## src/rtl/updown_counter_gen.sv

```systemverilog
// Prescaled up/down counter with run/stop FSM, clear, saturating load and wrap pulse.
// Optional display freeze (lap hold) enabled by defining LAP_HOLD_EN.
module updown_counter_gen #(
  parameter int CLK_DIV   = 10_000_000,
  parameter int MAX_COUNT = 9999,
  parameter int CNT_W     = 14
) (
  input  logic             clk,
  input  logic             reset,
  input  logic             i_run_stop,
  input  logic             i_clear,
  input  logic             i_mode,
  input  logic             i_load,
  input  logic [CNT_W-1:0] i_load_val,
  input  logic             i_lap,
  output logic [CNT_W-1:0] o_count,
  output logic [CNT_W-1:0] o_disp,
  output logic             o_tc,
  output logic             o_running
);

  localparam int PW = (CLK_DIV > 2) ? $clog2(CLK_DIV) : 1;
  localparam logic [PW-1:0]    PRESC_LAST = PW'(CLK_DIV - 1);
  localparam logic [CNT_W-1:0] MAX_C      = CNT_W'(MAX_COUNT);

  typedef enum logic {STOP, RUN} state_t;

  state_t           state, state_nx;
  logic [PW-1:0]    presc;
  logic             tick;
  logic [CNT_W-1:0] count;
  logic [CNT_W-1:0] count_step;
  logic [CNT_W-1:0] load_sat;
  logic             wrap;
  logic             tc;

  always_ff @(posedge clk) begin
    if (reset) state <= STOP;
    else       state <= state_nx;
  end

  always_comb begin
    state_nx  = state;
    o_running = (state == RUN);
    if (i_run_stop) state_nx = (state == RUN) ? STOP : RUN;
  end

  always_comb begin
    count_step = count;
    wrap       = 1'b0;
    load_sat   = (i_load_val > MAX_C) ? MAX_C : i_load_val;
    if (!i_mode) begin
      if (count == MAX_C) begin
        count_step = '0;
        wrap       = 1'b1;
      end else begin
        count_step = count + CNT_W'(1);
      end
    end else begin
      if (count == '0) begin
        count_step = MAX_C;
        wrap       = 1'b1;
      end else begin
        count_step = count - CNT_W'(1);
      end
    end
  end

  // Clear and load both restart the prescaler and swallow any pending tick.
  always_ff @(posedge clk) begin
    if (reset || i_clear) begin
      presc <= '0;
      tick  <= 1'b0;
      count <= '0;
      tc    <= 1'b0;
    end else if (i_load) begin
      presc <= '0;
      tick  <= 1'b0;
      count <= load_sat;
      tc    <= 1'b0;
    end else begin
      tick <= 1'b0;
      tc   <= 1'b0;
      if (state == RUN) begin
        if (presc == PRESC_LAST) begin
          presc <= '0;
          tick  <= 1'b1;
        end else begin
          presc <= presc + PW'(1);
        end
        if (tick) begin
          count <= count_step;
          tc    <= wrap;
        end
      end
    end
  end

  assign o_count = count;
  assign o_tc    = tc;

`ifdef LAP_HOLD_EN
  logic             frozen;
  logic [CNT_W-1:0] hold;

  always_ff @(posedge clk) begin
    if (reset || i_clear) begin
      frozen <= 1'b0;
      hold   <= '0;
    end else if (i_lap) begin
      frozen <= ~frozen;
      if (!frozen) hold <= count;
    end
  end

  assign o_disp = frozen ? hold : count;
`else
  logic unused_lap;
  assign unused_lap = i_lap;
  assign o_disp     = count;
`endif

endmodule
```

## config.mk

```make
export PLATFORM = ihp-sg13g2
export DESIGN_NAME = updown_counter_gen
export DESIGN_NICKNAME = d
export VERILOG_FILES = /design/src/rtl/updown_counter_gen.sv
export SDC_FILE = /design/constraint.sdc
export NUM_CORES = 1
export LEC_CHECK = 0
export BUFFER_PORTS_ARGS = -buffer_cell sg13g2_buf_2
export CELL_PAD_IN_SITES_DETAIL_PLACEMENT = 0
export CELL_PAD_IN_SITES_GLOBAL_PLACEMENT = 1
export CORE_MARGIN = 20
export CORE_UTILIZATION = 45
export CTS_CLUSTER_DIAMETER = 150
export DETAILED_ROUTE_END_ITERATION = 6
export GPL_TIMING_DRIVEN = 0
export MAX_ROUTING_LAYER = Metal4
export PLACE_DENSITY = 0.84
export SLEW_MARGIN = 30
export SYNTH_ARGS = -nofsm -noshare
export SYNTH_HDL_FRONTEND = slang
export SYNTH_SLANG_ARGS = --single-unit
```

## constraint.sdc

```tcl
create_clock -name clk -period 1.9 [get_ports clk]
set_clock_uncertainty 0.1 [all_clocks]
set_input_delay 0.285 -clock clk [delete_from_list [all_inputs] [get_ports clk]]
set_output_delay 0.285 -clock clk [all_outputs]
set_load 0.02 [all_outputs]
```

== Yosys cells after proc, flatten, opt, wreduce, memory -nomap -nowiden ==
Index checks and enable logic that the tools add are counted.
Word-level totals
  register bits after elaboration: 41
  output and inout port bits: 30
Cells by class
  $add $sub $neg: 3
  magnitude comparators: 1
  equality and inequality tests: 2
  multiplexer cells: 13
  bitwise logic cells: 2
  reductions and logical operators: 8
Operators by type and width (number)
  2-to-1 mux 14 bit: 7
  adder 24 x 1 -> 24 bit, second input constant: 1
  == test 24 bit, second input constant: 1
  2-to-1 mux 24 bit: 1
  adder 14 x 1 -> 14 bit, second input constant: 1
  == test 14 bit, second input constant: 1
  > comparator 14 bit, second input constant: 1
  zero test 14 bit: 1
  subtractor 14 x 1 -> 14 bit, second input constant: 1
  2-to-1 mux 1 bit: 5
  nonzero test 2 bit: 2
  OR reduction 4 bit: 1
  OR reduction 3 bit: 1
  inverter 1 bit: 2
  AND reduction 2 bit: 1
  OR reduction 2 bit: 1
  logical OR 1 bit: 1

== Logic depth before layout (Yosys ltp) ==
Gate-level depths: netlist (run 1).
  depth in word-level cells: 6
  depth in mapped cells: 7
  depth with buffers taken out: 5

== Worst setup path before layout (run 1) ==
OpenSTA, ideal clock, no wires.
  kind: reg-to-reg
  start: register state, in the netlist o_running
  end: register presc[23]
  library setup time: 126 ps
  arrival: 1222 ps
  required time: 1674 ps
  slack: 453 ps
  stages on the path, launching flop included: 7
  buffers on the path: 1
  period minus slack after synthesis: 1447 ps
  path through: dfrbpq_1 buf_8 and4_2 nand4_1 nor4_2 a21o_1 a21oi_1
RTL lines
  from (decl): line 28  | state_t state, state_nx;
  from (signal assigned): line 39  | else state <= state_nx;
  to (signal assigned): line 89  | presc <= presc + PW'(1);
  to (decl): line 29  | logic [PW-1:0] presc;

== Worst setup path after layout (run 1) ==
  start: register count[5], in the netlist o_count[5]
  end: register count[4], in the netlist o_count[4]
Between the ends
  cells in the longest elaborated chain, start to end: 6
  elaborated cells between the ends (all ways): 8
  those cells by class: eq/ne: 1; mux: 6; reduce/logical: 1
RTL lines
  from (decl): line 31  | logic [CNT_W-1:0] count;
  from (signal assigned): line 79  | count <= load_sat;
  from (signal assigned): line 92  | count <= count_step;
  == test 14 bit or zero test 14 bit (tied branches): line 53, 60
  2-to-1 mux 14 bit (on tied branches): line 53, 60
  2-to-1 mux 14 bit *: line 52  | if (!i_mode) begin
  2-to-1 mux 14 bit *: line 91  | if (tick) begin
  2-to-1 mux 14 bit *: line 84  | if (state == RUN) begin
  2-to-1 mux 14 bit *: line 76  | end else if (i_load) begin
Every way passes the cells marked *; elsewhere a longest branch is shown, timed or not. The select of a mux whose other input is x is not followed.
A chain may end at the register's enable or synchronous reset.

==> impl_results.md, run 1 <==
* Outcome: finished clean
* Worst Hold Class: input port to register
* GPL Wtd Cong at 0.658
* R2r endpoint: o_count[4]$_SDFFE_PP0P_
* Final worst slack at 210 ps
* CORE AREA at 10,800 µm²
* Warnings, synthesis at 1
* Dpl hpwl at 8.67 mm
* GRT Total Usage at 9.97%
* Final hold violation count at 0
* First-pass detailed-route iteration total at 4
* Filler Cell Count at 624
* Reg power frac at 65.8%
* DP Worst Slack at 152 ps
* Antenna violations before repair at 0
* Total power per unit cell area at 293 nW/µm²
* Slack of the worst reg-to-reg path at 210 ps
* Mean Syn Cell Area at 14.4 µm²
* Clk sinks at 41
* Internal power at 1.45 mW
* Hold endpoint: o_running$_SDFFE_PP0P_
* Clk pwr share at 21.8%
* DRC violations left at 0
* Comb power frac at 12.5%
* Synth cell types at 33
* I/O pins at 51
* Initial DRC count at 281
* Area growth syn-to-layout at 20.8%
* Largest net degree at the start of global routing at 9
* Slew HR at 84.5%
* Switching share of power at 19.5%
* Most frequent cell after synthesis: dfrbpq_1
* Max-slew violations at 0
* Number of global-route vias before repair at 2,923
* CTS Buffer Depth at 2
* PostCTS Resize Cnt at 0
* DR WL/cell at 22.7 µm
* Via/cell ratio at 5.83
* Cell count of the worst reg-to-reg path at 6
* Area leader, netlist: dfrbpq_1
* Net switching power at 0.353 mW
* Leak at 311 nW
* Layout Nets at 498
* Post-synth top cells: dfrbpq_1, nor2_1, nand2_1
* Max Clock Freq at 0.592 GHz
* Crit path launch type: register
* Final period utilization at 89.0%
* Die Wd at 146 µm
* Crit Path Category: register to register
* Unrepaired setup endpoints after global routing: false
* # setup viols final at 0
* Max-cap violations at 0
* Worst Tran Pin Value at 388 ps
* RR Startpoint: o_count[5]$_SDFFE_PP0P_
* Arr. time, crit path at 1690 ps
* Area contributors post-synth: dfrbpq_1, xnor2_1, nor2_1, nor4_1, nand2_1
* Post-layout minimum cycle time at 1690 ps
* Synthesized cell area at 5100 µm²
* Post-DRT Antenna Nets at 0
* Aggregate routed wire length at 11.0 mm
* Top FF cell, synth: dfrbpq_1
* H-tree levels at 3
* Hold_sp: reset
* Critical path origin: o_count[5]$_SDFFE_PP0P_
* CTS tree: built
* Root buffer cell: buf_4
* Register area share after synthesis at 39.4%
* IO Port Bufs at 48
* Worst VDD drop at 0.00853 V
* Row count at 27
* N_diodes at 0
* Fraction of layout cells with a size suffix above 1 at 14.1%
* Setup TNS at 0 ps
* Via Count at 2,812
* Synth Instances at 355
* Initial Util at 47.1%
* Hold-fix buffers, CTS at 0
* First-pass GRT wire length at 17.8 mm
* Overflow after GRT at 0
* Die area at 21,500 µm²
* Yosys reg bits at 41
* Top fanout value on the critical path at 8
* Die Ht at 146 µm
* TritonCTS buffer count at 9
* CP endpoint kind: register
* Hold depth at 2
* Max-fanout violation count at 0
* Clk Latency, worst-skew pair at 230 ps
* Clk pin slew, worst setup/hold paths at 50 ps
* Final Util at 56.9%
* Worst Path Required at 1900 ps
* Share of the synthesized area in the top cell type at 39.4%
* N_taps at 0
==> layout by cell type, fill, tap and decap left out, types with 20 or more instances in the layout <==
master	instances
dfrbpq_1	41
a21oi_1	20
tiehi	41
xnor2_1	22
buf_2	53
nand2_1	29
nor2_1	37
buf_1	47
nor4_1	21
inv_1	24
==> how the worst max path moves through the flow <==
stage,end,cells past startpoint
after floorplan,presc[23]$_SDFFE_PP0P_,6
after global placement,o_tc$_SDFF_PP0_,4
after detailed placement,presc[23]$_SDFFE_PP0P_,7
after CTS,presc[23]$_SDFFE_PP0P_,7
after global routing,o_count[4]$_SDFFE_PP0P_,8
final,o_count[4]$_SDFFE_PP0P_,6
==> per-stage QoR <==
stage | area, µm² | hold slack [ps] | power (mW) | cells
after floorplan | 5390 | 199 | 1.35 | 395
after global placement | 5830 | 213 | 1.41 | 443
after detailed placement | 5980 | 212 | 1.43 | 464
after CTS | 6150 | 73.3 | 1.82 | 480
after global routing | 6170 | 73.0 | 1.88 | 482
final | 6170 | 83.8 | 1.81 | 482
==> kinds of logic after synthesis <==
| logic type | count (synthesis) | share of synthesized area (%) |
|---|---|---|
| other | 1 | 0.142 |
| xor gates and xnor gates | 31 | 8.82 |
| muxes | 3 | 1.07 |
| AOI/OAI and AO/OA | 57 | 11.9 |
| buffers and inverters | 48 | 6.83 |
| DFF | 41 | 39.4 |
| and+or+nand+nor | 174 | 31.9 |
==> sequential cells by signal, indices dropped and copies added, names as in the netlist <==
name / cells
presc: 24
o_count: 14
o_running: 1
o_tc: 1
tick: 1
==> cell type report <==
class                      instances  area [µm²]  area share, %
inverter                          17        92.5           1.50
sequential                        41        2010           32.6
multi-input combinational        265        2740           44.4
tie                               41         298           4.83
timing repair buffer              71         604           9.80
buffer                            31         256           4.15
clock buffer                       9         131           2.12
clock inverter                     7        38.1          0.618
==> per-layer routing <==
metal / global-route usage (%) / routed length (µm) / up-vias
Metal1: - / - / 1485
Metal3: 12.4 / 5260 / 49
Metal2: 16.7 / 5450 / 1278
Metal4: 0 / 258 / 0
Metal5: - / 0 / -
==> power by group through the flow <==
stage	Combinational (mW)	Sequential [mW]	Clock, mW
6_report	0.225	1.19	0.394
5_1_grt	0.250	1.19	0.446
2_1_floorplan	0.133	1.21	0
3_5_place_dp	0.221	1.20	0
3_3_place_gp	0.205	1.21	0
4_1_cts	0.222	1.19	0.412
==> timing repair <==
| item | in CTS | in global routing |
|---|---|---|
| endpoints found under the setup margin | 0 | 1 |
| setup buffers | 0 | 2 |
| hold endpoints to repair | 0 | 0 |
==> critical path, stage by stage, from the launching register on <==
cell and delay (ps):
dfrbpq_1 200, buf_1 160, or4_1 320, nor4_1 340, nor2_1 180, a221oi_1 170
a221oi_1 90
Note: power is estimated with default switching activity, not from simulation.
==> inputs of run 2 (changes only) <==
--- a/config.mk
+++ b/config.mk
@@ -9,12 +9,11 @@
 export CELL_PAD_IN_SITES_DETAIL_PLACEMENT = 0
 export CELL_PAD_IN_SITES_GLOBAL_PLACEMENT = 1
 export CORE_MARGIN = 20
-export CORE_UTILIZATION = 45
+export CORE_UTILIZATION = 48
 export CTS_CLUSTER_DIAMETER = 150
 export DETAILED_ROUTE_END_ITERATION = 6
-export GPL_TIMING_DRIVEN = 0
 export MAX_ROUTING_LAYER = Metal4
-export PLACE_DENSITY = 0.84
+export PLACE_DENSITY = 0.89
 export SLEW_MARGIN = 30
 export SYNTH_ARGS = -nofsm -noshare
 export SYNTH_HDL_FRONTEND = slang
==> constraint.sdc (replaced) <==
create_clock -name clk -period 2.1 [get_ports clk]
set_clock_uncertainty 0.1 [all_clocks]
set_input_delay 0.315 -clock clk [delete_from_list [all_inputs] [get_ports clk]]
set_output_delay 0.315 -clock clk [all_outputs]
set_load 0.02 [all_outputs]
==> impl_results.md, run 2 (same netlist as run 1, synthesis figures left out) <==
* Max reg flops at 24 (unchanged)
* Max Clock Freq at 0.612 GHz (+3.4%)
* Setup bufs post-CTS at 0 (unchanged)
* Die area at 20,500 µm² (-4.6%)
* Hold depth at 2 (unchanged)
* Unrepaired setup endpoints after global routing: false
* Overflow after GRT at 0 (unchanged)
* TritonCTS buffer count at 9 (unchanged)
* Cell count of the worst reg-to-reg path at 5 (-1)
* Final instance area at 5930 µm² (-3.8%)
* IO Port Bufs at 49 (+2.1%)
* N_diodes at 0 (unchanged)
* Hold-fix buffers, CTS at 0 (unchanged)
* Placed cells at 438 (-5.6%)
* Slew HR at 83.7% (-0.88 points)
* Antenna violations before repair at 0 (unchanged)
* Filler Cell Count at 580 (-7.1%)
* Initial DRC count at 205 (-27%)
* Largest net degree at the start of global routing at 9 (unchanged)
* First-pass GRT wire length at 17.0 mm (-4.7%)
* Top fanout value on the critical path at 5 (-3)
* Root buffer cell: buf_4
* CP endpoint kind: register
* CTS Buffer Depth at 2 (unchanged)
* Post-DRT Antenna Nets at 0 (unchanged)
* I/O pins at 51 (unchanged)
* Die Ht at 143 µm (-2.3%)
* Max-cap violations at 0 (unchanged)
* Via Count at 2,635 (-6.3%)
* Arr. time, crit path at 1630 ps (-60 ps)
* N_taps at 0 (unchanged)
* Setup TNS at 0 ps (unchanged)
* Worst Path Required at 2100 ps (+200 ps)
* Aggregate routed wire length at 10.5 mm (-4.0%)
* Biggest register: presc
* DR WL/cell at 23.2 µm (+1.9%)
* Clk sinks at 41 (unchanged)
* Leak at 276 nW (-11%)
* Area after DPL at 5760 µm² (-3.6%)
* GRT Total Usage at 10.2% (+0.26 points)
* Crit Path Category: register to register
* Worst Hold Class: input port to register
* Via/cell ratio at 5.80 (-0.52%)
* Final Util at 58.8% (+1.8 points)
* Fraction of layout cells with a size suffix above 1 at 13.7% (-0.45 points)
* Dpl hpwl at 8.35 mm (-3.7%)
* Total power per unit cell area at 273 nW/µm² (-6.8%)
* Final period utilization at 77.8% (-11 points)
* Initial Util at 50.5% (+3.4 points)
* Final std cells w/o fill at 454 (-5.8%)
* Final hold violation count at 0 (unchanged)
* Worst VDD drop at 0.00201 V (-76%)
* Max-fanout violation count at 0 (unchanged)
* Clk pin slew, worst setup/hold paths at 40 ps (about the same)
* CTS tree: built
* PostCTS Resize Cnt at 0 (unchanged)
* # setup viols final at 0 (unchanged)
* Clk Latency, worst-skew pair at 230 ps (about the same)
* Layout Nets at 470 (-5.6%)
* Area growth syn-to-layout at 16.3%
* Die Wd at 143 µm (-2.3%)
* H-tree levels at 3 (unchanged)
* First-pass detailed-route iteration total at 4 (unchanged)
* GPL Wtd Cong at 0.627 (-4.7%)
* Number of global-route vias before repair at 2,810 (-3.9%)
* Crit path launch type: register
* CORE AREA at 10,100 µm² (-6.8%)
* Commonest non-fill, non-tap cells in the layout: buf_2, dfrbpq_1, tiehi
* DRC violations left at 0 (unchanged)
* Outcome: finished clean
* Pwr Total at 1.62 mW (-10%)
* Post-layout minimum cycle time at 1630 ps (-55.7 ps)
* Worst Tran Pin Value at 410 ps (+22.1 ps)
* Max-slew violations at 0 (unchanged)
* Row count at 26 (-3.7%)
* Commonest non-fill, non-tap cell in the layout: buf_2
## run 2: final timing paths
check / end / slack [ps] / from
hold reg to reg: presc[20]$_SDFFE_PP0P_ / 230 / presc[20]$_SDFFE_PP0P_
setup / recovery: presc[22]$_SDFFE_PP0P_ / 470 / presc[0]$_SDFFE_PP0P_
setup reg to reg: presc[22]$_SDFFE_PP0P_ / 470 / presc[0]$_SDFFE_PP0P_
hold / removal: o_running$_SDFFE_PP0P_ / 110 / reset
## run 2: area by class of cell
type / instances / area [µm²] / area share (%)
Multi-Input combinational cell: 265 / 2740 / 46.2
Clock buffer: 9 / 131 / 2.20
Clock inverter: 7 / 38.1 / 0.642
Inverter: 17 / 92.5 / 1.56
Timing Repair Buffer: 74 / 626 / 10.6
Sequential cell: 41 / 2010 / 33.9
Tie cell: 41 / 298 / 5.02
## run 2: layer usage
metal | up-vias | share of wire [%] | GRT usage, % | wire, µm
Metal1 | 1421 | - | - | -
Metal2 | 1175 | 51 | 17.6 | 5370
Metal4 | 0 | 1.8 | 0 | 186
Metal3 | 39 | 47 | 12.4 | 4970
Metal5 | - | 0 | - | 0
## run 2: through the flow
stage / hold WS (ps) / setup slack [ps]
after floorplan: 199 / 653
after global placement: 217 / 505
after detailed placement: 220 / 482
after CTS: 102 / 463
after global routing: 92.3 / 342
final: 113 / 465
## run 2: where the power goes
| group | internal [mW] | switching [mW] | total, mW |
|---|---|---|---|
| clock | 0.168 | 0.190 | 0.358 |
| sequential | 1.07 | 0.00879 | 1.08 |
| combinational | 0.0692 | 0.116 | 0.185 |
## run 2: worst max-delay path, stage by stage, from the launching register on
cell and delay [ps]:
dfrbpq_1 230, and4_2 240, nand4_1 350, nor4_2 350, nand3_1 150, a21oi_1 90
==> inputs of run 3 (changes only) <==
--- a/config.mk
+++ b/config.mk
@@ -9,11 +9,11 @@
 export CELL_PAD_IN_SITES_DETAIL_PLACEMENT = 0
 export CELL_PAD_IN_SITES_GLOBAL_PLACEMENT = 1
 export CORE_MARGIN = 20
-export CORE_UTILIZATION = 48
+export CORE_UTILIZATION = 45
 export CTS_CLUSTER_DIAMETER = 150
 export DETAILED_ROUTE_END_ITERATION = 6
 export MAX_ROUTING_LAYER = Metal4
-export PLACE_DENSITY = 0.89
+export PLACE_DENSITY = 0.84
 export SLEW_MARGIN = 30
 export SYNTH_ARGS = -nofsm -noshare
 export SYNTH_HDL_FRONTEND = slang
==> constraint.sdc (replaced) <==
create_clock -name clk -period 1.6 [get_ports clk]
set_clock_uncertainty 0.1 [all_clocks]
set_input_delay 0.24 -clock clk [delete_from_list [all_inputs] [get_ports clk]]
set_output_delay 0.24 -clock clk [all_outputs]
set_load 0.02 [all_outputs]
==> impl_results.md, run 3 (same netlist as run 1, synthesis figures left out) <==
* GRT Total Usage at 9.71% (-0.52 points)
* Via/cell ratio at 5.89 (+1.5%)
* Filler Cell Count at 636 (+9.7%)
* Leak at 319 nW (+15%)
* DRC violations left at 0 (unchanged)
* I/O pins at 51 (unchanged)
* Clk sinks at 41 (unchanged)
* Clk pwr share at 22.4% (+0.3 points)
* Reg power frac at 66.2% (-0.3 points)
* CORE AREA at 10,800 µm² (+7.2%)
* Biggest register: presc
* Root buffer cell: buf_4
* Final instance area at 5980 µm² (+0.80%)
* Max-cap violations at 0 (unchanged)
* Top fanout value on the critical path at 8 (+3)
* Initial Util at 47.1% (-3.4 points)
* Layout Nets at 476 (+1.3%)
* Dpl hpwl at 8.37 mm (+0.29%)
* Worst Tran Pin Value at 333 ps (-77.0 ps)
* Commonest non-fill, non-tap cells in the layout: buf_2, dfrbpq_1, tiehi
* N_diodes at 0 (unchanged)
* Total power per unit cell area at 357 nW/µm² (+31%)
* CP max-delay cell: dfrbpq_1
* GPL Wtd Cong at 0.661 (+5.3%)
* Initial DRC count at 210 (+2.4%)
* Max-fanout violation count at 0 (unchanged)
* Final period utilization at 91.9% (+14 points)
* Hold endpoint: o_running$_SDFFE_PP0P_
* Largest net degree at the start of global routing at 9 (unchanged)
* Post-DRT Antenna Nets at 0 (unchanged)
* Number of global-route vias before repair at 2,828 (+0.64%)
* Slew HR at 86.7% (+3.1 points)
* Comb power frac at 11.4% (about the same)
* Die area at 21,500 µm² (+4.8%)
* Max-slew violations at 0 (unchanged)
* DR WL/cell at 23.1 µm (-0.48%)
* Antenna violations before repair at 0 (unchanged)
* Area growth syn-to-layout at 17.2%
* Outcome: finished clean
* Worst Path Required at 1620 ps (-480 ps)
* CP endpoint kind: register
* Crit Path Category: register to register
* Arr. time, crit path at 1490 ps (-140 ps)
* Max Clock Freq at 0.680 GHz (+11%)
* Die Ht at 146 µm (+2.4%)
* Switching share of power at 19.7% (+0.28 points)
* R2r endpoint: o_count[12]$_SDFFE_PP0P_
* Setup TNS at 0 ps (unchanged)
* Hold-fix buffers, CTS at 0 (unchanged)
* First-pass GRT wire length at 17.2 mm (+1.5%)
* Overflow after GRT at 0 (unchanged)
* TritonCTS buffer count at 9 (unchanged)
* CTS Buffer Depth at 2 (unchanged)
* Area after DPL at 5800 µm² (+0.66%)
* Commonest non-fill, non-tap cell in the layout: buf_2
* Clk Latency, worst-skew pair at 240 ps (about the same)
* Via Count at 2,709 (+2.8%)
* Final hold violation count at 0 (unchanged)
* Die Wd at 146 µm (+2.4%)
* Crit path launch type: register
* Aggregate routed wire length at 10.6 mm (+0.84%)
* Net switching power at 0.421 mW (+34%)
* Worst Hold Class: input port to register
* Row count at 27 (+3.8%)
* # setup viols final at 0 (unchanged)
* Most used cell, CP: buf_1
* First-pass detailed-route iteration total at 4 (unchanged)
* Internal power at 1.71 mW (+31%)
* CTS tree: built
* Clk pin slew, worst setup/hold paths at 50 ps (about the same)
* Hold depth at 2 (unchanged)
* Worst VDD drop at 0.0108 V (+440%)
* Post-layout minimum cycle time at 1470 ps (-165 ps)
* Fraction of layout cells with a size suffix above 1 at 13.9% (+0.26 points)
* Worst path cell trace: nand4_1 -> buf_1 -> nor4_1 -> buf_1 -> mux2_1 -> o21ai_1 -> a21o_1
* Max reg flops at 24 (unchanged)
* H-tree levels at 3 (unchanged)
* IO Port Bufs at 49 (unchanged)
* Unrepaired setup endpoints after global routing: false
* Cell count of the worst reg-to-reg path at 7 (+2)
* Hold_sp: reset
* Slack of the worst reg-to-reg path at 130 ps (-340 ps)
* Max stage delay on crit path at 260 ps (-90 ps)
* N_taps at 0 (unchanged)
* RR Startpoint: o_count[3]$_SDFFE_PP0P_
* PostCTS Resize Cnt at 0 (unchanged)
run 3: changes by cell type in the layout (fill, tap and decap cells not counted):
cell,change
buf_2,+2
buf_1,+4
run 3: power groups by stage:
stage          Combinational, mW  Sequential, mW  Clock, mW
2_1_floorplan              0.158            1.44          0
3_3_place_gp               0.240            1.43          0
3_5_place_dp               0.242            1.43          0
4_1_cts                    0.243            1.41      0.496
5_1_grt                    0.270            1.41      0.534
6_report                   0.244            1.41      0.478
run 3: what timing repair did:
| item | in CTS | in global routing |
|---|---|---|
| setup endpoints to repair | 0 | 1 |
| endpoints found under the hold margin | 0 | 0 |
| setup buffers | 0 | 1 |
run 3: how the worst max path moves through the flow:
stage | from | end | cells past startpoint
final | o_count[3]$_SDFFE_PP0P_ | o_count[12]$_SDFFE_PP0P_ | 7
after global routing | presc[1]$_SDFFE_PP0P_ | presc[13]$_SDFFE_PP0P_ | 6
after CTS | presc[1]$_SDFFE_PP0P_ | presc[22]$_SDFFE_PP0P_ | 5
after detailed placement | presc[1]$_SDFFE_PP0P_ | presc[22]$_SDFFE_PP0P_ | 5
after global placement | o_count[0]$_SDFFE_PP0P_ | o_tc$_SDFF_PP0_ | 4
after floorplan | o_running$_SDFFE_PP0P_ | presc[23]$_SDFFE_PP0P_ | 6
run 3: cell type report:
type | instances | area [µm²] | area share (%)
clock inverters | 7 | 38.1 | 0.637
repair buffers | 80 | 673 | 11.3
clock buffers | 9 | 131 | 2.19
multi-input cells | 265 | 2740 | 45.8
flip-flops and latches | 41 | 2010 | 33.6
inverters | 17 | 92.5 | 1.55
tie cells | 41 | 298 | 4.98
run 3: critical path, delay by kind of cell (launching register included):
kind            cells  cell delay, ps
buf+inv             2             340
simple gates        2             360
compound gates      2             180
flops               1             260
mux                 1             120
run 3: routing by layer:
layer | track usage [%] | wire length [µm] | part of all wire (%)
Metal5 | - | 0 | 0
Metal2 | 17.1 | 5400 | 51
Metal4 | 0 | 244 | 2.3
Metal3 | 11.5 | 4970 | 47
run 3: through the flow:
step / cells / hold slack, ps / total power [mW] / util, % / setup WS [ps]
finish: 460 / 39.6 / 2.14 / 55.2 / 130
global route: 460 / 24.3 / 2.22 / 55.2 / 41.6
CTS: 459 / 28.7 / 2.15 / 55.1 / 103
detailed placement: 443 / 217 / 1.67 / 53.6 / 124
global placement: 443 / 215 / 1.67 / 53.6 / 172
floorplan: 395 / 196 / 1.60 / - / 153
